This design was run with a modified .lib file in place of the original IHP SG13G2 PDK's. Gate delays, capacitances and power were changed (see the excerpt below), so these are not the results of the original IHP SG13G2. The PDK's .lef, .gds and wire RC files are unchanged.

### src/rtl/hoplite_pe_inject_arb.sv
// Round-robin injection arbiter feeding the PE port of a Hoplite torus switch.
// A one-entry output register holds each packet until the switch accepts it.
module hoplite_pe_inject_arb #(
  parameter int N_REQ      = 4,
  parameter int D_W        = 4,
  parameter int A_W        = 4,
  parameter int STARVE_MAX = 15
) (
  input  logic                 clk,
  input  logic                 rst,
  input  logic [N_REQ-1:0]     req_valid,
  input  logic [N_REQ*A_W-1:0] req_addr,
  input  logic [N_REQ*D_W-1:0] req_data,
  output logic [N_REQ-1:0]     req_ready,
  output logic                 pe_in_valid,
  output logic [A_W-1:0]       pe_in_addr,
  output logic [D_W-1:0]       pe_in_data,
  input  logic                 pe_ready,
  output logic                 starve,
  output logic [15:0]          inj_count
);

  localparam int P_W  = $clog2(N_REQ);
  localparam int WC_W = $clog2(STARVE_MAX + 1);
  localparam logic [WC_W-1:0] WC_MAX = WC_W'(STARVE_MAX);

  logic [P_W-1:0]  rr_ptr;
  logic [WC_W-1:0] wait_cnt;
  logic [P_W-1:0]  win;
  logic            has_win;
  logic            free;
  logic            capture;
  logic            accept;

  // Modulo-N_REQ increment that also works when N_REQ is not a power of two.
  function automatic logic [P_W-1:0] wrap_add(input logic [P_W-1:0] a, input int b);
    int s;
    s = int'(a) + b;
    if (s >= N_REQ) s = s - N_REQ;
    return P_W'(s);
  endfunction

  always_comb begin
    has_win = 1'b0;
    win     = '0;
    for (int i = 0; i < N_REQ; i++) begin
      if (!has_win && req_valid[wrap_add(rr_ptr, i)]) begin
        has_win = 1'b1;
        win     = wrap_add(rr_ptr, i);
      end
    end
  end

  assign free    = !pe_in_valid || pe_ready;
  assign capture = free && has_win;
  assign accept  = pe_in_valid && pe_ready;

  always_comb begin
    req_ready = '0;
    if (!rst && capture) req_ready[win] = 1'b1;
  end

  always_ff @(posedge clk) begin
    if (rst) begin
      pe_in_valid <= 1'b0;
      pe_in_addr  <= '0;
      pe_in_data  <= '0;
      rr_ptr      <= '0;
      wait_cnt    <= '0;
      starve      <= 1'b0;
      inj_count   <= '0;
    end else begin
      if (capture) begin
        pe_in_valid <= 1'b1;
        pe_in_addr  <= req_addr[win*A_W +: A_W];
        pe_in_data  <= req_data[win*D_W +: D_W];
        rr_ptr      <= wrap_add(win, 1);
      end else if (accept) begin
        pe_in_valid <= 1'b0;
      end

      if (accept) begin
        inj_count <= inj_count + 16'd1;
        wait_cnt  <= '0;
      end else if (pe_in_valid && wait_cnt != WC_MAX) begin
        wait_cnt <= wait_cnt + WC_W'(1);
      end

      // Gated by accept so the flag drops on the cycle right after the handoff.
      starve <= !accept && (wait_cnt == WC_MAX);
    end
  end

endmodule

### config.mk
export PLATFORM = ihp-sg13g2
export DESIGN_NAME = hoplite_pe_inject_arb
export DESIGN_NICKNAME = d
export VERILOG_FILES = /design/src/rtl/hoplite_pe_inject_arb.sv
export SDC_FILE = /design/constraint.sdc
export NUM_CORES = 1
export LEC_CHECK = 0
export BUFFER_PORTS_ARGS = -buffer_cell sg13g2_buf_2
export CAP_MARGIN = 20
export CORE_UTILIZATION = 40
export CTS_BUF_LIST = sg13g2_buf_8
export DETAILED_ROUTE_END_ITERATION = 8
export GPL_TIMING_DRIVEN = 0
export LIB_FILES = /design/modified/sg13g2_stdcell_typ_1p20V_25C.lib
export PLACE_DENSITY = 0.66
export SYNTH_ARGS = -nofsm -noshare
export SYNTH_HDL_FRONTEND = slang
export SYNTH_SLANG_ARGS = --single-unit
### constraint.sdc
create_clock -name clk -period 2.45 [get_ports clk]
set_input_delay 0.49 -clock clk [delete_from_list [all_inputs] [get_ports clk]]
set_output_delay 0.49 -clock clk [all_outputs]
set_load 0.02 [all_outputs]
### ihp-sg13g2_excerpts/config.mk
# Some lines of ihp-sg13g2/config.mk
# A value set with ?= is a default, which the design's own settings replace.
export DONT_USE_CELLS += \
sg13g2_lgcp_1 \
sg13g2_sighold \
sg13g2_slgcp_1 \
sg13g2_dfrbp_2
export MIN_ROUTING_LAYER    ?= Metal2
export MAX_ROUTING_LAYER    ?= Metal5
### ihp-sg13g2_excerpts/tech.lef
# Some lines of ihp-sg13g2/lef/sg13g2_tech.lef
LAYER Metal2
  TYPE ROUTING ;
  DIRECTION VERTICAL ;
  PITCH 0.48 ;
  WIDTH 0.20 ;
END Metal2
LAYER Metal3
  TYPE ROUTING ;
  DIRECTION HORIZONTAL ;
  PITCH 0.42 ;
  WIDTH 0.20 ;
END Metal3
LAYER Metal4
  TYPE ROUTING ;
  DIRECTION VERTICAL ;
  PITCH 0.48 ;
  WIDTH 0.20 ;
END Metal4
LAYER Metal5
  TYPE ROUTING ;
  DIRECTION HORIZONTAL ;
  PITCH 0.42 ;
  WIDTH 0.20 ;
END Metal5
# Some lines of ihp-sg13g2/lef/sg13g2_stdcell.lef
SITE CoreSite
  CLASS CORE ;
  SIZE 0.48 BY 3.78 ;
END CoreSite
### ihp-sg13g2_excerpts/setRC.tcl
# Some lines of ihp-sg13g2/setRC.tcl
# Resistance in kohm and capacitance in pF, per um of wire. Final timing uses extracted values instead.
set_layer_rc -layer Metal2 -resistance 2.53519E-03 -capacitance 1.69121E-04
set_layer_rc -layer Metal3 -resistance 1.54329E-03 -capacitance 1.82832E-04
set_layer_rc -layer Metal4 -resistance 6.31424E-04 -capacitance 1.66454E-04
set_layer_rc -layer Metal5 -resistance 6.84051E-04 -capacitance 8.57431E-05
set_wire_rc -signal -resistance 2.07259E-03 -capacitance 1.73072E-04
set_wire_rc -clock -resistance 2.48603E-03 -capacitance 1.44812E-04
### ihp-sg13g2_excerpts/modified/cells.lib
/* modified .lib: these are not the original PDK's values */
/* Excerpt of the modified library that the flow read. It holds, for a selection of cell families,
   the type with the most total area after synthesis of run 1. Some cells of the worst setup path
   after layout of run 1 are included. Some of that path's arcs have their delay table, with only
   the index points near the path's slews and loads. Of an arc's conditions, only those that set its
   delay on the path are kept. Further tables are examples, with their first few index points only.
   Other cells, attributes and tables are omitted. */
/* /design/modified/sg13g2_stdcell_typ_1p20V_25C.lib (modified) */
library (sg13g2_stdcell_typ_1p20V_25C) {
  delay_model : table_lookup;
  capacitive_load_unit (1,pf);
  leakage_power_unit : "1pW";
  time_unit : "1ns";
  voltage_unit : "1V";
  nom_voltage : 1.2;
  power_lut_template (POWER_7x7ds1) {
    variable_1 : input_transition_time;
    variable_2 : total_output_net_capacitance;
  }
  lu_table_template (TIMING_DELAY_7x7ds1) {
    variable_1 : input_net_transition;
    variable_2 : total_output_net_capacitance;
  }
  power_lut_template (passive_POWER_7x1ds1) {
    variable_1 : input_transition_time;
  }
  cell (sg13g2_a21o_1) {
    area : 12.7008;
    pin (X) {
      direction : "output";
      function : "((A1*A2)+B1)";
      timing () {
        related_pin : "A2";
        timing_sense : positive_unate;
        timing_type : combinational;
        when : "!B1";
        cell_rise (TIMING_DELAY_7x7ds1) {
          index_1 ("0.0186, 0.0966");
          index_2 ("0.001, 0.0234");
          values ( \
            "0.133812, 0.245339", \
            "0.186299, 0.298497" \
          );
        }
      }
    }
    pin (A1) {
      direction : "input";
      capacitance : 0.00277193;
      rise_capacitance : 0.00276418;
      fall_capacitance : 0.00277969;
    }
    pin (A2) {
      direction : "input";
      capacitance : 0.00286349;
      rise_capacitance : 0.00290842;
      fall_capacitance : 0.00281855;
    }
    pin (B1) {
      direction : "input";
      capacitance : 0.00268426;
      rise_capacitance : 0.00274988;
      fall_capacitance : 0.00261866;
    }
  }
  cell (sg13g2_a21oi_2) {
    area : 14.5152;
    pin (Y) {
      direction : "output";
      function : "!((A1*A2)+B1)";
      timing () {
        related_pin : "A2";
        timing_sense : negative_unate;
        timing_type : combinational;
        cell_fall (TIMING_DELAY_7x7ds1) {
          index_1 ("0.0186, 0.0966");
          index_2 ("0.001, 0.0468, 0.078");
          values ( \
            "0.0643457, 0.217921, 0.319263", \
            "0.108547, 0.276993, 0.379138" \
          );
        }
      }
    }
    pin (A1) {
      direction : "input";
      capacitance : 0.0059293;
      rise_capacitance : 0.00587327;
      fall_capacitance : 0.00598532;
    }
    pin (A2) {
      direction : "input";
      capacitance : 0.00620189;
      rise_capacitance : 0.00629479;
      fall_capacitance : 0.00610898;
    }
    pin (B1) {
      direction : "input";
      capacitance : 0.00575291;
      rise_capacitance : 0.00589728;
      fall_capacitance : 0.00560853;
    }
  }
  cell (sg13g2_a221oi_1) {
    area : 14.5152;
    cell_leakage_power : 189.427;
    pin (Y) {
      direction : "output";
      function : "!((A1*A2)+(B1*B2)+C1)";
    }
    pin (A1) {
      direction : "input";
      capacitance : 0.00302588;
      rise_capacitance : 0.00300008;
      fall_capacitance : 0.00305169;
    }
    pin (A2) {
      direction : "input";
      capacitance : 0.00306252;
      rise_capacitance : 0.00311178;
      fall_capacitance : 0.00301327;
    }
    pin (B1) {
      direction : "input";
      capacitance : 0.00298302;
      rise_capacitance : 0.00297453;
      fall_capacitance : 0.00299151;
    }
    pin (B2) {
      direction : "input";
      capacitance : 0.003081;
      rise_capacitance : 0.00314695;
      fall_capacitance : 0.00301506;
    }
    pin (C1) {
      direction : "input";
      capacitance : 0.00291302;
      rise_capacitance : 0.00299204;
      fall_capacitance : 0.002834;
    }
  }
  cell (sg13g2_and2_1) {
    area : 9.072;
    cell_leakage_power : 188.526;
    pin (X) {
      direction : "output";
      function : "(A*B)";
    }
    pin (A) {
      direction : "input";
      capacitance : 0.0030765;
      rise_capacitance : 0.00307869;
      fall_capacitance : 0.0030743;
    }
    pin (B) {
      direction : "input";
      capacitance : 0.00306871;
      rise_capacitance : 0.00313329;
      fall_capacitance : 0.00300412;
    }
  }
  cell (sg13g2_and3_1) {
    area : 12.7008;
    pin (X) {
      direction : "output";
      function : "(A*B*C)";
      timing () {
        related_pin : "C";
        timing_sense : positive_unate;
        timing_type : combinational;
        cell_rise (TIMING_DELAY_7x7ds1) {
          index_1 ("0.0186, 0.0966");
          index_2 ("0.001, 0.0234");
          values ( \
            "0.162686, 0.281752", \
            "0.20856, 0.328657" \
          );
        }
      }
    }
    pin (A) {
      direction : "input";
      capacitance : 0.00306822;
      rise_capacitance : 0.00305961;
      fall_capacitance : 0.00307682;
    }
    pin (B) {
      direction : "input";
      capacitance : 0.00304244;
      rise_capacitance : 0.0030934;
      fall_capacitance : 0.00299147;
    }
    pin (C) {
      direction : "input";
      capacitance : 0.0030522;
      rise_capacitance : 0.0031177;
      fall_capacitance : 0.0029867;
    }
  }
  cell (sg13g2_buf_1) {
    area : 7.2576;
    cell_leakage_power : 121.349;
    pin (X) {
      direction : "output";
      function : "A";
    }
    pin (A) {
      direction : "input";
      capacitance : 0.00224076;
      rise_capacitance : 0.0022698;
      fall_capacitance : 0.00221171;
    }
  }
  cell (sg13g2_buf_2) {
    area : 9.072;
    pin (X) {
      direction : "output";
      function : "A";
      timing () {
        related_pin : "A";
        timing_sense : positive_unate;
        timing_type : combinational;
        cell_rise (TIMING_DELAY_7x7ds1) {
          index_1 ("0.0186, 0.0966");
          index_2 ("0.001, 0.0468");
          values ( \
            "0.0616751, 0.138822", \
            "0.102859, 0.181195" \
          );
        }
      }
    }
    pin (A) {
      direction : "input";
      capacitance : 0.00259307;
      rise_capacitance : 0.00263637;
      fall_capacitance : 0.00254976;
    }
  }
  cell (sg13g2_buf_8) {
    area : 23.5872;
    pin (X) {
      direction : "output";
      function : "A";
      timing () {
        related_pin : "A";
        timing_sense : positive_unate;
        timing_type : combinational;
        cell_rise (TIMING_DELAY_7x7ds1) {
          index_1 ("0.0186, 0.0966");
          index_2 ("0.001, 0.1872");
          values ( \
            "0.0614574, 0.141582", \
            "0.103046, 0.184465" \
          );
        }
      }
    }
    pin (A) {
      direction : "input";
      capacitance : 0.00848012;
      rise_capacitance : 0.00862176;
      fall_capacitance : 0.00833849;
    }
  }
  cell (sg13g2_dfrbpq_1) {
    area : 48.9888;
    cell_leakage_power : 418.623;
    pin (Q) {
      direction : "output";
      function : "IQ";
      timing () {
        related_pin : "CLK";
        timing_sense : non_unate;
        timing_type : rising_edge;
        cell_rise (TIMING_DELAY_7x7ds1) {
          index_1 ("0.0186, 0.0966, 0.174");
          index_2 ("0.001, 0.0234");
          values ( \
            "0.173506, 0.245927", \
            "0.21521, 0.288269", \
            "0.243703, 0.316628" \
          );
        }
      }
    }
    pin (CLK) {
      direction : "input";
      capacitance : 0.00293586;
      rise_capacitance : 0.00314751;
      fall_capacitance : 0.00268893;
      internal_power () {
        rise_power (passive_POWER_7x1ds1) {
          index_1 ("0.0186, 0.0966, 0.174");
          values ( \
            "0.0152446, 0.0147115, 0.0147479" \
          );
        }
      }
    }
    pin (D) {
      direction : "input";
      capacitance : 0.0015048;
      rise_capacitance : 0.0014941;
      fall_capacitance : 0.0015155;
    }
    pin (RESET_B) {
      direction : "input";
      capacitance : 0.00539186;
      rise_capacitance : 0.00540239;
      fall_capacitance : 0.00538308;
    }
    ff (IQ,IQN) {
      clear : "RESET_B'";
      clocked_on : "CLK";
      next_state : "D";
    }
  }
  cell (sg13g2_inv_1) {
    area : 5.4432;
    cell_leakage_power : 55.4428;
    pin (Y) {
      direction : "output";
      function : "!(A)";
      timing () {
        related_pin : "A";
        timing_sense : negative_unate;
        timing_type : combinational;
        cell_rise (TIMING_DELAY_7x7ds1) {
          index_1 ("0.0186, 0.0966");
          index_2 ("0.001, 0.0234, 0.039");
          values ( \
            "0.0199478, 0.08235, 0.124293", \
            "0.0386384, 0.123558, 0.167172" \
          );
        }
      }
    }
    pin (A) {
      direction : "input";
      capacitance : 0.00384238;
      rise_capacitance : 0.00391173;
      fall_capacitance : 0.00377305;
    }
  }
  cell (sg13g2_nand2_1) {
    area : 7.2576;
    cell_leakage_power : 102.369;
    pin (Y) {
      direction : "output";
      function : "!(A*B)";
      timing () {
        related_pin : "A";
        timing_sense : negative_unate;
        timing_type : combinational;
        cell_rise (TIMING_DELAY_7x7ds1) {
          index_1 ("0.0186, 0.0966, 0.174");
          index_2 ("0.001, 0.0234");
          values ( \
            "0.0393021, 0.150268", \
            "0.0756107, 0.224057", \
            "0.0937302, 0.282523" \
          );
        }
      }
    }
    pin (A) {
      direction : "input";
      capacitance : 0.00337654;
      rise_capacitance : 0.00342534;
      fall_capacitance : 0.00332774;
    }
    pin (B) {
      direction : "input";
      capacitance : 0.0034844;
      rise_capacitance : 0.00362236;
      fall_capacitance : 0.00334643;
    }
  }
  cell (sg13g2_nor2_1) {
    area : 7.2576;
    cell_leakage_power : 64.6803;
    pin (Y) {
      direction : "output";
      function : "!(A+B)";
      timing () {
        related_pin : "A";
        timing_sense : negative_unate;
        timing_type : combinational;
        cell_rise (TIMING_DELAY_7x7ds1) {
          index_1 ("0.0186, 0.0966, 0.174");
          index_2 ("0.001, 0.0234");
          values ( \
            "0.0482401, 0.198855", \
            "0.0754522, 0.234646", \
            "0.0902382, 0.265875" \
          );
        }
      }
    }
    pin (A) {
      direction : "input";
      capacitance : 0.00431777;
      rise_capacitance : 0.0042773;
      fall_capacitance : 0.00435824;
    }
    pin (B) {
      direction : "input";
      capacitance : 0.00414507;
      rise_capacitance : 0.00424973;
      fall_capacitance : 0.00404038;
    }
  }
  cell (sg13g2_o21ai_1) {
    area : 9.072;
    cell_leakage_power : 160.833;
    pin (Y) {
      direction : "output";
      function : "!((A1+A2)*B1)";
      timing () {
        related_pin : "A2";
        timing_sense : negative_unate;
        timing_type : combinational;
        cell_rise (TIMING_DELAY_7x7ds1) {
          index_1 ("0.0186, 0.0966");
          index_2 ("0.001, 0.0234");
          values ( \
            "0.0731047, 0.270455", \
            "0.109872, 0.31499" \
          );
        }
      }
      internal_power () {
        related_pin : "B1";
        rise_power (POWER_7x7ds1) {
          index_1 ("0.0186, 0.0966");
          index_2 ("0.001, 0.0234");
          values ( \
            "0.00236481, 0.00308194", \
            "0.00215065, 0.00275236" \
          );
        }
      }
    }
    pin (A1) {
      direction : "input";
      capacitance : 0.00448416;
      rise_capacitance : 0.00460736;
      fall_capacitance : 0.00436096;
    }
    pin (A2) {
      direction : "input";
      capacitance : 0.004443;
      rise_capacitance : 0.00469163;
      fall_capacitance : 0.00419437;
    }
    pin (B1) {
      direction : "input";
      capacitance : 0.00426881;
      rise_capacitance : 0.00438849;
      fall_capacitance : 0.00414912;
    }
  }
  cell (sg13g2_or4_1) {
    area : 14.5152;
    cell_leakage_power : 124.109;
    pin (X) {
      direction : "output";
      function : "(A+B+C+D)";
      timing () {
        related_pin : "A";
        timing_sense : positive_unate;
        timing_type : combinational;
        cell_rise (TIMING_DELAY_7x7ds1) {
          index_1 ("0.0186, 0.0966");
          index_2 ("0.001, 0.0234, 0.039");
          values ( \
            "0.06755, 0.137191, 0.181376", \
            "0.11063, 0.180118, 0.224318" \
          );
        }
      }
    }
    pin (A) {
      direction : "input";
      capacitance : 0.00383002;
      rise_capacitance : 0.00384951;
      fall_capacitance : 0.00381053;
    }
    pin (B) {
      direction : "input";
      capacitance : 0.00369578;
      rise_capacitance : 0.00374773;
      fall_capacitance : 0.00364385;
    }
    pin (C) {
      direction : "input";
      capacitance : 0.0036473;
      rise_capacitance : 0.00372275;
      fall_capacitance : 0.00357186;
    }
    pin (D) {
      direction : "input";
      capacitance : 0.00352579;
      rise_capacitance : 0.00368012;
      fall_capacitance : 0.00337145;
    }
  }
  cell (sg13g2_tiehi) {
    area : 7.2576;
    cell_leakage_power : 81.2925;
    pin (L_HI) {
      direction : "output";
      function : "1";
    }
  }
  cell (sg13g2_xor2_1) {
    area : 14.5152;
    cell_leakage_power : 308.644;
    pin (X) {
      direction : "output";
      function : "(A^B)";
      timing () {
        related_pin : "A";
        timing_sense : non_unate;
        timing_type : combinational;
        cell_rise (TIMING_DELAY_7x7ds1) {
          index_1 ("0.0186, 0.0966");
          index_2 ("0.001, 0.0234");
          values ( \
            "0.0781058, 0.253587", \
            "0.116162, 0.29761" \
          );
        }
      }
      internal_power () {
        related_pin : "B";
        rise_power (POWER_7x7ds1) {
          index_1 ("0.0186, 0.0966, 0.174");
          index_2 ("0.001, 0.0234, 0.039");
          values ( \
            "0.0120971, 0.0113843, 0.0110158", \
            "0.0109108, 0.0108163, 0.0105782", \
            "0.0106458, 0.0106819, 0.0105071" \
          );
        }
      }
    }
    pin (A) {
      direction : "input";
      capacitance : 0.00580272;
      rise_capacitance : 0.00587179;
      fall_capacitance : 0.00573365;
    }
    pin (B) {
      direction : "input";
      capacitance : 0.00518697;
      rise_capacitance : 0.00526894;
      fall_capacitance : 0.00510499;
    }
  }
}
# results with the modified .lib
; ---- Word-level counts from Yosys, hierarchy flattened
; Cells that the tools add are included.
; W data, S select, Z words.
[totals]
register_bits = 32
output_inout_bits = 30
[op_classes]
n_shift = 2
n_lt_le_gt_ge = 11
n_eq_ne = 2
add_sub_neg = 11
reduce_logical = 18
n_mux = 26
[ops]
columns = cell, count
row1 = $shiftx A16 B5 Y4, 2
row2 = $mux W2, 9
row3 = $add A16 B1 Y16 const B, 1
row4 = $lt A2 B3 Y1 const B, 5
row5 = $ge A3 B3 Y1 const B, 4
row6 = $mux W1, 11
row7 = $sub A2 B1 Y2 const B, 5
row8 = $logic_and A1 B1 Y1, 9
row9 = $bmux W1 S2, 4
row10 = $add A2 B1 Y3 const B, 2
row11 = $add A2 B2 Y3 const B, 2
row12 = $logic_not A1 Y1, 6
row13 = $add A4 B1 Y4 const B, 1
row14 = $eq A4 B4 Y1 const B, 1
row15 = $mux W4, 1
row16 = $ne A4 B4 Y1 const B, 1
row17 = $ge A2 B3 Y1 const B, 1
row18 = $demux W1 S2, 1
row19 = $ge A2 B1 Y1 const B, 1
row20 = $reduce_bool A2 Y1, 1
row21 = $reduce_or A2 Y1, 1
row22 = $logic_or A1 B1 Y1, 1

; ---- Logic depth before layout (Yosys ltp)
; Gate-level depths: netlist of run 1.
[depth]
word_depth = 19
ltp_mapped = 7

; ---- Least setup slack after synthesis of run 1
; No wires, ideal clock.
[synth_timing]
path_kind = input port to output port
startpoint = in req_valid[0]
endpoint = out req_ready[1]
slack_ns = 0.314
t_arrival_ns = 1.646
path_buffers = 1
path_stages = 6
required_time_ns = 1.960
path_cell_list = a21o_1 -> a21oi_1 -> o21ai_1 -> and2_1 -> buf_1 -> and3_1
[synth_via]
elab_chain_cells = 17
word_cells_on_any_way = 30
cone_classes = order compare: 2 / mux: 19 / reduce/logical: 9
[synth_lines]
columns = element, line_no
row1 = "start, declared", 11  ; input logic [N_REQ-1:0] req_valid,
row2 = $bmux W1 S2, 47  ; if (!has_win && req_valid[wrap_add(rr_ptr, i)]) begin
row3 = $mux W1 (not written as such), 47
row4 = $mux W1, 47
row5 = $logic_not A1 Y1, 47
row6 = $logic_and A1 B1 Y1, 47
row7 = $mux W1, 47
row8 = $logic_not A1 Y1, 47
row9 = $logic_and A1 B1 Y1, 47
row10 = $mux W1, 47
row11 = $logic_not A1 Y1, 47
row12 = $logic_and A1 B1 Y1, 47
row13 = $mux W2, 47
row14 = $lt A2 B3 Y1 (not written as such) or $ge A2 B1 Y1 (tied branches), 60  ; if (!rst && capture) req_ready[win] = 1'b1;
row15 = $logic_and A1 B1 Y1 (not written as such), 60
row16 = $mux W1 (not written as such), 60
row17 = $demux W1 S2, 60
row18 = $mux W4 *, 60
row19 = "end, declared", 14  ; output logic [N_REQ-1:0] req_ready,
; Every way passes the cells marked *; elsewhere a longest branch is shown, timed or not. The select of a mux whose other input is x is not followed.

; ---- Worst setup path after layout of run 1
; Ends and elaborated chain as after synthesis.

; ---- Use of the excerpt's cells after synthesis of run 1
[synth_cells_by_type]
columns = cell, count, area_um2
row1 = dfrbpq_1, 32, 1567.6
row2 = o21ai_1, 20, 181.4
row3 = xor2_1, 11, 159.7
row4 = nor2_1, 21, 152.4
row5 = and2_1, 13, 117.9
row6 = a221oi_1, 8, 116.1
row7 = or4_1, 8, 116.1
row8 = nand2_1, 10, 72.6
row9 = buf_1, 9, 65.3
row10 = inv_1, 8, 43.5
row11 = and3_1, 2, 25.4
row12 = a21o_1, 1, 12.7
row13 = buf_2, 1, 9.1
row14 = tiehi, 1, 7.3
row15 = other types (16), 56, 605.7
row16 = all cells, 201, 3252.9

; ---- Cell delays on the worst setup path of the routed design of run 1
; Loads are pin plus wire capacitance. Wire resistance can move a delay away from a plain table lookup.
[layout_launch]
path_kind = input port to output port
port_arrival_ns = 0.4900
[layout_arcs]
columns = cell, arc, edge_in_out, wire_delay_in_ns, in_slew_ns, fanout, output_load_pF, arc_delay_ns
row1 = buf_2, A -> X, rise -> rise, 0.0000, 0.0001, 5, 0.0226, 0.0879
row2 = a21o_1, A2 -> X, rise -> rise, 0.0003, 0.0605, 1, 0.0076, 0.1950
row3 = a21oi_2, A2 -> Y, rise -> fall, 0.0001, 0.0720, 1, 0.0058, 0.1116
row4 = o21ai_1, A2 -> Y, fall -> rise, 0.0000, 0.0893, 3, 0.0154, 0.2382
row5 = and2_2, B -> X, rise -> rise, 0.0002, 0.2308, 2, 0.0126, 0.2826
row6 = buf_8, A -> X, rise -> rise, 0.0001, 0.0763, 8, 0.0387, 0.1084
row7 = and3_1, C -> X, rise -> rise, 0.0008, 0.0372, 1, 0.0072, 0.2068
row8 = buf_2, A -> X, rise -> rise, 0.0001, 0.0810, 1, 0.0234, 0.1327
[layout_capture]
t_arrival_ns = 1.8553
required_time_ns = 1.9600
slack_ns = 0.1047

# results with the modified .lib
==> results of run 1 <==
[worst max-delay path, delay by kind of cell]
family                 cells  cell delay (ns)
AO/OA/AOI/OAI              3             0.55
AND/OR/NAND/NOR            2             0.49
buffers and inverters      3             0.33
[state kept, by name, indices dropped and copies added, names as in the netlist]
signal	flops
pe_in_data	4
rr_ptr	2
inj_count	16
wait_cnt	4
pe_in_addr	4
starve	1
pe_in_valid	1
[how the worst max path moves through the flow]
stage / cells after the start / endpoint / start / slack (ns)
after floorplan: 6 / req_ready[1] / req_valid[0] / 0.31
after global placement: 7 / req_ready[3] / req_valid[0] / -0.06
after detailed placement: 10 / req_ready[1] / req_valid[0] / -0.23
after CTS: 11 / req_ready[2] / req_valid[2] / 0.006
after global routing: 8 / req_ready[1] / req_valid[0] / -0.01
final: 8 / req_ready[1] / req_valid[0] / 0.10
[per-layer routing]
metal   routed length (um)  up-vias
Metal4                 141        0
Metal3                3450       27
Metal2                3960      778
Metal5                   0        -
Metal1                   -      959
[stage by stage]
step	setup TNS, ns	cells	power [mW]	hold slack, ns
final	0	321	1.92	0.385
after global routing	-0.0111	321	1.98	0.415
after CTS	0	319	1.91	0.384
after detailed placement	-0.848	311	1.29	0.375
after global placement	-0.103	299	1.27	0.378
after floorplan	0	232	1.18	0.348
[cells by family (layout without fill, tap and decap cells)]
| group | after synthesis | in the layout | synth area share |
|---|---|---|---|
| and+or+nand+nor | 86 | 86 | 0.254 |
| xor gates and xnor gates | 17 | 17 | 0.0759 |
| buffers and inverters | 18 | 107 | 0.0363 |
| other | 1 | 32 | 0.00223 |
| DFF | 32 | 32 | 0.482 |
| AOI/OAI and AO/OA | 47 | 47 | 0.150 |
[power by group]
group,switching (mW),total [mW],internal (mW)
Sequential,0.0164,1.04,1.03
Clock,0.143,0.605,0.462
Combinational,0.127,0.274,0.147
[cell type report]
| class | instances | area (sq um) | share of cell area |
|---|---|---|---|
| plain buffers | 8 | 61.7 | 0.0137 |
| tie cells | 32 | 232 | 0.0517 |
| repair buffers | 82 | 777 | 0.173 |
| clock buffers | 9 | 212 | 0.0473 |
| inverters | 8 | 43.5 | 0.00970 |
| multi-input cells | 150 | 1590 | 0.355 |
| flip-flops and latches | 32 | 1570 | 0.349 |
[cell usage in the layout (no fill, tap or decap)]
cell type,n
a221oi_1,8
nand3_1,8
nor3_1,3
nor2b_1,3
dfrbpq_1,31
nor2_2,1
buf_2,71
nor2_1,21
or4_1,8
buf_4,1
nor4_2,1
tiehi,32
and4_1,2
nand2_2,1
xor2_1,11
nand2b_1,2
a21o_1,1
inv_1,8
and2_2,1
a22oi_1,8
buf_8,12
and2_1,12
nor3_2,2
nand2_1,9
dfrbpq_2,1
o21ai_1,20
buf_1,15
and3_1,2
nand4_1,4
nor4_1,2
nand3b_1,1
a21oi_2,4
xnor2_1,6
a21oi_1,6
or2_1,2
or3_1,1
[repair_timing]
item / 4_1_cts / 5_1_grt
gates resized for setup: 13 / 9
setup endpoints to repair: 4 / 4
setup buffers: 0 / 3
pin swaps: 1 / 5
==> impl_metrics.py, run 1 <==
metrics = {
    "final_layout": {
        "fill_cells": 444,
        "drive_gt1_frac": 0.296,
        "stdcell_area_sq_um": 4490,
        "nets": 362,
        "area_delta_synth_final_pct": 38.0,
        "diodes": 0,
        "finish.utilization": 0.575,
    },
    "clocking": {
        "clk_latency_ns": 0.19,
        "clock_path_buffers": 2,
        "root_buffer": "buf_8",
        "path_clk_slew_ns": 0.03,
        "cts-buffers-inserted": 9,
        "cts_tree": "built",
        "hold_buffers": 0,
        "htreeDepth": 3,
        "cts_sinks": 32,
    },
    "critical_path": {
        "worstPathRequired_ns": 1.96,
        "r2r_end": "pe_in_addr[0]",
        "cp_max_fo": 8,
        "slowest_delay_ns": 0.28,
        "path_common_cell": "buf_2",
        "reg2reg_depth": 8,
        "slowest_stage": "and2_2",
        "arrival_ns": 1.86,
        "worst-setup-path-type": "primary input to output port",
        "cp-end-kind": "output port",
        "reg2reg_slack_ns": 0.52,
        "worstPathCellList": "buf_2, a21o_1, a21oi_2, o21ai_1, and2_2, buf_8, and3_1, buf_2",
        "r2r-start": "rr_ptr[1]",
        "start_kind": "primary input",
    },
    "yosys": {
        "ys.flop_type": "dfrbpq_1",
        "yosysSeqAreaShare": 0.482,
        "synth.area.top_cells": "dfrbpq_1, o21ai_1, xor2_1, nor2_1, and2_1",
        "yosysTopAreaCell": "dfrbpq_1",
        "ys_warn_count": 1,
        "synth_common_cells": "dfrbpq_1, nor2_1, o21ai_1",
        "netlist_instances": 201,
        "synth_most_common_cell": "dfrbpq_1",
        "avgSynthCellArea_sq_um": 16.2,
        "ys_types": 30,
        "ys_seq_elements": 32,
        "synth_top_area_frac": 0.482,
        "mappedNetlistArea_sq_um": 3250,
    },
    "min_path": {
        "hold_path_end": "starve",
        "worstHoldStart": "wait_cnt[0]",
        "hp-class": "register to register",
        "hold_depth": 2,
    },
    "sta": {
        "max_slew.worst_pin.slew_ns": 0.634,
        "fin_crit_sh": 0.957,
        "fmax_mhz": 426,
        "layout_min_cycle_time_ns": 2.35,
        "setup_ws_ns": 0.105,
        "slew_headroom": 0.747,
        "hold_viol": 0,
        "setup-violations-final": 0,
        "drv_slew": 0,
        "drv_fanout": 0,
        "fin_skew_ns": 0.00239,
    },
    "detailed_routing": {
        "wl_um": 7550,
        "drt-pass1-iter-count": 4,
        "via_per_inst": 5.50,
        "ant_nets": 0,
        "wire_per_inst_um": 23.5,
        "dr.first_iter.drc_count": 62,
        "drcViolationCount": 0,
        "vias": 1764,
    },
    "global_routing": {
        "grt_first_pass_wirelength_um": 11600,
        "grt_pass1_vias": 1863,
        "grtUsagemetal4": 0.000304,
        "grt.total_usage": 0.0685,
        "grt_max_degree": 9,
        "metal2_usage": 0.170,
        "grt_overflow": 0,
        "busiest_layer": "Metal2",
        "antenna_found_initial": 0,
        "grt_util_metal3": 0.111,
    },
    "floorplanning": {
        "taps": 0,
        "die_area_sq_um": 15700,
        "die_h_um": 125,
        "ios": 69,
        "coreArea_sq_um": 7800,
        "start_util": 0.417,
        "core.rowCount": 23,
        "die_w_um": 125,
    },
    "run": {
        "max-cap-violations": 0,
    },
    "placement": {
        "hpwl_um": 6050,
        "finalWeightedCongestion": 0.565,
        "port_buffers": 67,
        "dpl_cell_area_sq_um": 4170,
        "preCtsSetupSlack_ns": -0.232,
    },
    "status": {
        "status": "complete, no violations",
    },
    "power_and_ir_drop": {
        "ir_worst_vdd_mv": 3.11,
        "p_per_area_nw_per_um2": 428,
        "p_leak_nw": 304,
    },
}
(Power assumes the default switching activity.)
==> run 2, diff against run 1 <==
--- a/config.mk
+++ b/config.mk
@@ -5,6 +5,7 @@
 export SDC_FILE = /design/constraint.sdc
 export NUM_CORES = 1
 export LEC_CHECK = 0
+export ABC_AREA = 1
 export BUFFER_PORTS_ARGS = -buffer_cell sg13g2_buf_2
 export CAP_MARGIN = 20
 export CORE_UTILIZATION = 40
@@ -12,7 +13,6 @@
 export DETAILED_ROUTE_END_ITERATION = 8
 export GPL_TIMING_DRIVEN = 0
 export LIB_FILES = /design/modified/sg13g2_stdcell_typ_1p20V_25C.lib
-export PLACE_DENSITY = 0.66
 export SYNTH_ARGS = -nofsm -noshare
 export SYNTH_HDL_FRONTEND = slang
 export SYNTH_SLANG_ARGS = --single-unit
# results with the modified .lib
==> impl_metrics.py, run 2 <==
metrics = {
    "yosys": {
        "synth_most_common_cell": "inv_1",
        "synth_top_area_frac": 0.444,
        "yosysTopAreaCell": "dfrbpq_1",
        "synth.area.top_cells": "dfrbpq_1, nor2b_1, nor2_1, a21oi_1, inv_1",
        "ys_types": 23,
        "netlist_instances": 269,
        "ys.flop_type": "dfrbpq_1",
        "ys_warn_count": 1,
        "ys_seq_elements": 32,
        "synth_common_cells": "inv_1, nor2_1, nor2b_1",
        "yosysSeqAreaShare": 0.444,
        "mappedNetlistArea_sq_um": 3530,
        "avgSynthCellArea_sq_um": 13.1,
    },
    "clocking": {
        "cts_sinks": 32,
        "clk_latency_ns": 0.18,
        "path_clk_slew_ns": 0.03,
        "cts-buffers-inserted": 9,
        "hold_buffers": 0,
        "htreeDepth": 3,
        "root_buffer": "buf_8",
        "clock_path_buffers": 2,
        "cts_tree": "built",
    },
    "final_layout": {
        "area_delta_synth_final_pct": 40.7,
        "top_register": "inj_count",
        "final_cell_mix": "buf_2, inv_1, nor2_1, nor2b_1, buf_1",
        "layout_commonest_cell": "buf_2",
        "largest_register_ffs": 16,
        "nets": 453,
        "drive_gt1_frac": 0.291,
        "fill_cells": 522,
        "diodes": 0,
    },
    "sta": {
        "whs_ns": 0.331,
        "slew_headroom": 0.880,
        "layout_min_cycle_time_ns": 2.45,
        "fin_crit_sh": 1.00,
        "drv_slew": 0,
        "fmax_mhz": 408,
        "setup-violations-final": 0,
        "drv_fanout": 0,
        "fin_skew_ns": 0.00216,
        "hold_viol": 0,
        "max_slew.worst_pin.slew_ns": 0.302,
        "rsz0062_at_grt": "yes",
        "setup-tns-final_ns": 0,
    },
    "critical_path": {
        "path_common_cell": "nor2_2",
        "slowest_delay_ns": 0.17,
        "worst-setup-path-type": "primary input to output port",
        "worstPathRequired_ns": 1.96,
        "crit_family": "simple AND/OR/NAND/NOR gates",
        "cp_max_fo": 4,
        "cp-end-kind": "output port",
        "cp_num_buf_inv": 5,
        "start_kind": "primary input",
        "worstPathCellList": "buf_2, inv_1, nor2_1, a21oi_2, nor2_2, nor2_2, nand2_2, buf_2, nor3_2, nor2_2, nor2_2, inv_2, nor2_2, buf_8",
        "arrival_ns": 1.96,
        "slowest_stage": "nand2_2",
    },
    "floorplanning": {
        "core.rowCount": 24,
        "ios": 69,
        "die_w_um": 129,
        "die_area_sq_um": 16600,
        "start_util": 0.416,
        "die_h_um": 129,
        "coreArea_sq_um": 8490,
        "taps": 0,
    },
    "power_and_ir_drop": {
        "ir_worst_vdd_mv": 11.2,
        "p_leak_nw": 309,
        "p_per_area_nw_per_um2": 667,
        "fin_total_pwr_mw": 3.31,
    },
    "min_path": {
        "hp-class": "register to register",
    },
    "global_routing": {
        "grt_first_pass_wirelength_um": 11500,
        "antenna_found_initial": 0,
        "grt.total_usage": 0.0632,
        "grt_overflow": 0,
        "grt_max_degree": 9,
        "grt_pass1_vias": 1943,
    },
    "detailed_routing": {
        "dr.first_iter.drc_count": 74,
        "wl_um": 7550,
        "drt-pass1-iter-count": 4,
        "wire_per_inst_um": 18.3,
        "drcViolationCount": 0,
        "ant_nets": 0,
        "vias": 1944,
        "via_per_inst": 4.72,
    },
    "placement": {
        "hpwl_um": 5910,
        "port_buffers": 67,
        "finalWeightedCongestion": 0.580,
    },
    "run": {
        "max-cap-violations": 0,
    },
    "status": {
        "status": "complete, no violations",
    },
}
==> run 2: changes by cell type after synthesis, sizes merged, moves of 18 or more <==
| cell | previous run | this run |
|---|---|---|
| nor3 | 5 | 25 |
| o21ai | 20 | 2 |
| inv | 8 | 51 |
| nor2b | 3 | 38 |
| a21oi | 10 | 30 |
| nor2 | 22 | 48 |
==> run 2: final timing paths <==
| path | start | end | slack [ns] | cells past startpoint |
|---|---|---|---|---|
| setup / recovery | req_valid[3] | req_ready[3] | 0.0003 | 14 |
| hold / removal | wait_cnt[3] | starve | 0.33 | 2 |
| setup reg to reg | rr_ptr[0] | pe_in_addr[3] | 0.13 | 17 |
| hold reg to reg | wait_cnt[3] | starve | 0.33 | 2 |
==> run 2: cell type report <==
class                   count  area [sq um]  share of cell area
plain buffers               5          74.4              0.0150
clock buffers               9           212              0.0427
inverters                  51           290              0.0584
multi-input cells         180          1650               0.332
flip-flops and latches     32          1570               0.316
tie cells                  32           232              0.0467
repair buffers            103           938               0.189
==> run 2: repair_timing <==
action | 4_1_cts | 5_1_grt
setup buffers | 18 | 12
pin swaps | 11 | 9
endpoints found under the setup margin | 11 | 12
resized for setup | 12 | 16
==> run 2: worst min-delay path, cell delays in order (launching register included) <==
cell	delay (ns)
dfrbpq_1	0.21
inv_1	0.04
nor3_1	0.04
==> run 2: kinds of logic (layout without fill, tap and decap cells) <==
family          Yosys count  after routing  share of synthesized area
compound gates           33             33                     0.0868
other cells               1             32                    0.00206
flops                    32             32                      0.444
simple gates            145            145                      0.357
buf+inv                  56            168                      0.102
xor+xnor                  2              2                    0.00822
==> run 2: per-layer routing <==
layer   vias up  GRT usage  routed length (um)
Metal3       28      0.111                3590
Metal5        -          0                   0
Metal1     1119          -                   -
Metal2      797      0.146                3820
Metal4        0          0                 144
==> run 2: per-stage QoR <==
| step | instances | setup WS [ns] | util | instance area (sq um) |
|---|---|---|---|---|
| after floorplan | 300 | 0.143 | - | 3760 |
| after global placement | 367 | -0.0834 | 0.514 | 4360 |
| after detailed placement | 374 | -0.234 | 0.520 | 4410 |
| after CTS | 401 | 0.0107 | 0.567 | 4820 |
| after global routing | 412 | -0.137 | 0.585 | 4970 |
| final | 412 | 0.000261 | 0.585 | 4970 |
==> run 2: where the power goes <==
part           internal [mW]  switching [mW]  total, mW
sequential              1.12          0.0342       1.15
clock                  0.461           0.139      0.601
combinational          0.822           0.736       1.56
==> run 3, diff against run 2 <==
==> constraint.sdc (replaced) <==
create_clock -name clk -period 3 [get_ports clk]
set_input_delay 0.6 -clock clk [delete_from_list [all_inputs] [get_ports clk]]
set_output_delay 0.6 -clock clk [all_outputs]
set_load 0.02 [all_outputs]
# results with the modified .lib
==> impl_metrics.py, run 3 (same netlist as run 2, synthesis figures left out) <==
metrics = {
    "global_routing": {
        "grt_pass1_vias": 1859,
        "grt_max_degree": 9,
        "antenna_found_initial": 0,
        "grt.total_usage": 0.0603,
        "grt_first_pass_wirelength_um": 10900,
        "grt_overflow": 0,
    },
    "sta": {
        "drv_slew": 0,
        "slew_headroom": 0.880,
        "setup-tns-final_ns": 0,
        "fin_skew_ns": 0.00195,
        "drv_fanout": 0,
        "fmax_mhz": 360,
        "hold_viol": 0,
        "setup-violations-final": 0,
        "fin_crit_sh": 0.927,
        "layout_min_cycle_time_ns": 2.78,
        "max_slew.worst_pin.slew_ns": 0.302,
        "rsz0062_at_grt": "no",
    },
    "critical_path": {
        "slowest_stage": "dfrbpq_2",
        "cp_max_fo": 8,
        "reg2reg_depth": 16,
        "start_kind": "register",
        "worstPathRequired_ns": 2.40,
        "cp.depth": 16,
        "cp-end-kind": "output port",
        "reg2reg_slack_ns": 0.60,
        "arrival_ns": 2.18,
        "crit_family": "simple AND/OR/NAND/NOR gates",
        "slowest_delay_ns": 0.23,
        "r2r_end": "pe_in_addr[3]",
        "r2r-start": "rr_ptr[0]",
        "worst-setup-path-type": "register to output port",
        "worstPathCellList": "buf_16, buf_2, xnor2_1, inv_1, nor2b_2, nor2_2, nand2_2, nor2_2, nor3_1, nor2_2, inv_2, nor2_1, inv_2, buf_2, nor2_1, buf_2",
        "cp_num_buf_inv": 7,
    },
    "clocking": {
        "hold_buffers": 0,
        "path_clk_slew_ns": 0.03,
        "cts_sinks": 32,
        "cts-buffers-inserted": 9,
        "htreeDepth": 3,
        "clock_path_buffers": 2,
        "clk_latency_ns": 0.18,
        "cts_tree": "built",
        "root_buffer": "buf_8",
    },
    "min_path": {
        "hold_depth": 2,
        "hold_path_end": "starve",
        "worstHoldStart": "wait_cnt[3]",
        "hp-class": "register to register",
    },
    "floorplanning": {
        "start_util": 0.416,
        "die_w_um": 129,
        "die_area_sq_um": 16600,
        "taps": 0,
        "die_h_um": 129,
        "coreArea_sq_um": 8490,
        "ios": 69,
        "core.rowCount": 24,
    },
    "final_layout": {
        "area_delta_synth_final_pct": 32.8,
        "nets": 431,
        "top_register": "inj_count",
        "final_cell_mix": "buf_2, inv_1, nor2_1, nor2b_1, tiehi",
        "diodes": 0,
        "finish.utilization": 0.552,
        "drive_gt1_frac": 0.262,
        "layout_commonest_cell": "buf_2",
        "largest_register_ffs": 16,
    },
    "power_and_ir_drop": {
        "p_per_area_nw_per_um2": 521,
        "p_leak_nw": 329,
        "ir_worst_vdd_mv": 11.5,
    },
    "placement": {
        "hpwl_um": 5910,
        "finalWeightedCongestion": 0.580,
        "port_buffers": 67,
    },
    "run": {
        "max-cap-violations": 0,
    },
    "detailed_routing": {
        "vias": 1832,
        "dr.first_iter.drc_count": 64,
        "ant_nets": 0,
        "via_per_inst": 4.70,
        "drt-pass1-iter-count": 4,
        "wire_per_inst_um": 18.3,
        "wl_um": 7160,
        "drcViolationCount": 0,
    },
    "status": {
        "status": "complete, no violations",
    },
}
==> run 3: changes by cell type in the layout (fill, tap and decap cells not counted), moves of 2 or more <==
cell,change
nor3_2,-2
nor2_2,-5
inv_2,-2
nor3_1,+2
buf_2,-2
nand2_1,+3
nand2_2,-3
inv_1,+2
buf_1,-17
nor2_1,+5
==> run 3: metal layers <==
layer / up-vias / GRT usage / routed length (um)
Metal5: - / 0 / 0
Metal4: 0 / 0 / 72
Metal3: 14 / 0.108 / 3450
Metal2: 749 / 0.136 / 3630
Metal1: 1069 / - / -
==> run 3: worst max-delay path by stage <==
| stage | from | endpoint | slack [ns] |
|---|---|---|---|
| floorplan | req_valid[0] | req_ready[1] | 0.47 |
| global placement | req_valid[1] | req_ready[1] | 0.25 |
| detailed placement | req_valid[3] | req_ready[3] | 0.14 |
| CTS | rr_ptr[0] | req_ready[1] | 0.05 |
| global route | rr_ptr[0] | req_ready[2] | 0.02 |
| finish | rr_ptr[0] | req_ready[3] | 0.22 |
==> run 3: metrics by stage <==
stage	power (mW)	setup slack, ns	cells	hold slack, ns	instance area [sq um]
floorplan	1.66	0.473	300	0.302	3760
global placement	1.85	0.247	367	0.313	4360
detailed placement	1.88	0.137	374	0.325	4410
CTS	2.39	0.0548	383	0.328	4630
global route	2.58	0.0160	390	0.355	4690
finish	2.45	0.220	390	0.331	4690
==> run 3: repair_timing <==
action	4_1_cts	5_1_grt
endpoints found under the setup margin	1	4
pin swaps	0	4
resized for setup	1	3
setup buffers	0	7
==> run 3: worst reg2reg max path: stages (launching register included) <==
cell and delay, ns:
dfrbpq_2 0.24, buf_16 0.09, buf_2 0.13, nand2_2 0.10, o21ai_1 0.11, nand2_1 0.20
nand2_1 0.20, nor2_1 0.08, nor3_1 0.17, nor2_2 0.14, buf_1 0.11, nand2_2 0.09
buf_1 0.17, inv_2 0.07, a21oi_1 0.12, nor2b_1 0.17, nor2b_1 0.05
==> run 3: where the power goes <==
part / switching (mW) / total [mW] / internal [mW]
Clock: 0.114 / 0.491 / 0.377
Sequential: 0.0278 / 0.941 / 0.913
Combinational: 0.527 / 1.01 / 0.487
==> run 3: final cells by class <==
cell class                 count  area, sq um
fill                         538         3800
multi-input combinational    180         1600
sequential                    32         1570
timing repair buffer          81          713
inverter                      51          287
tie                           32          232
clock buffer                   9          212
buffer                         5         74.4
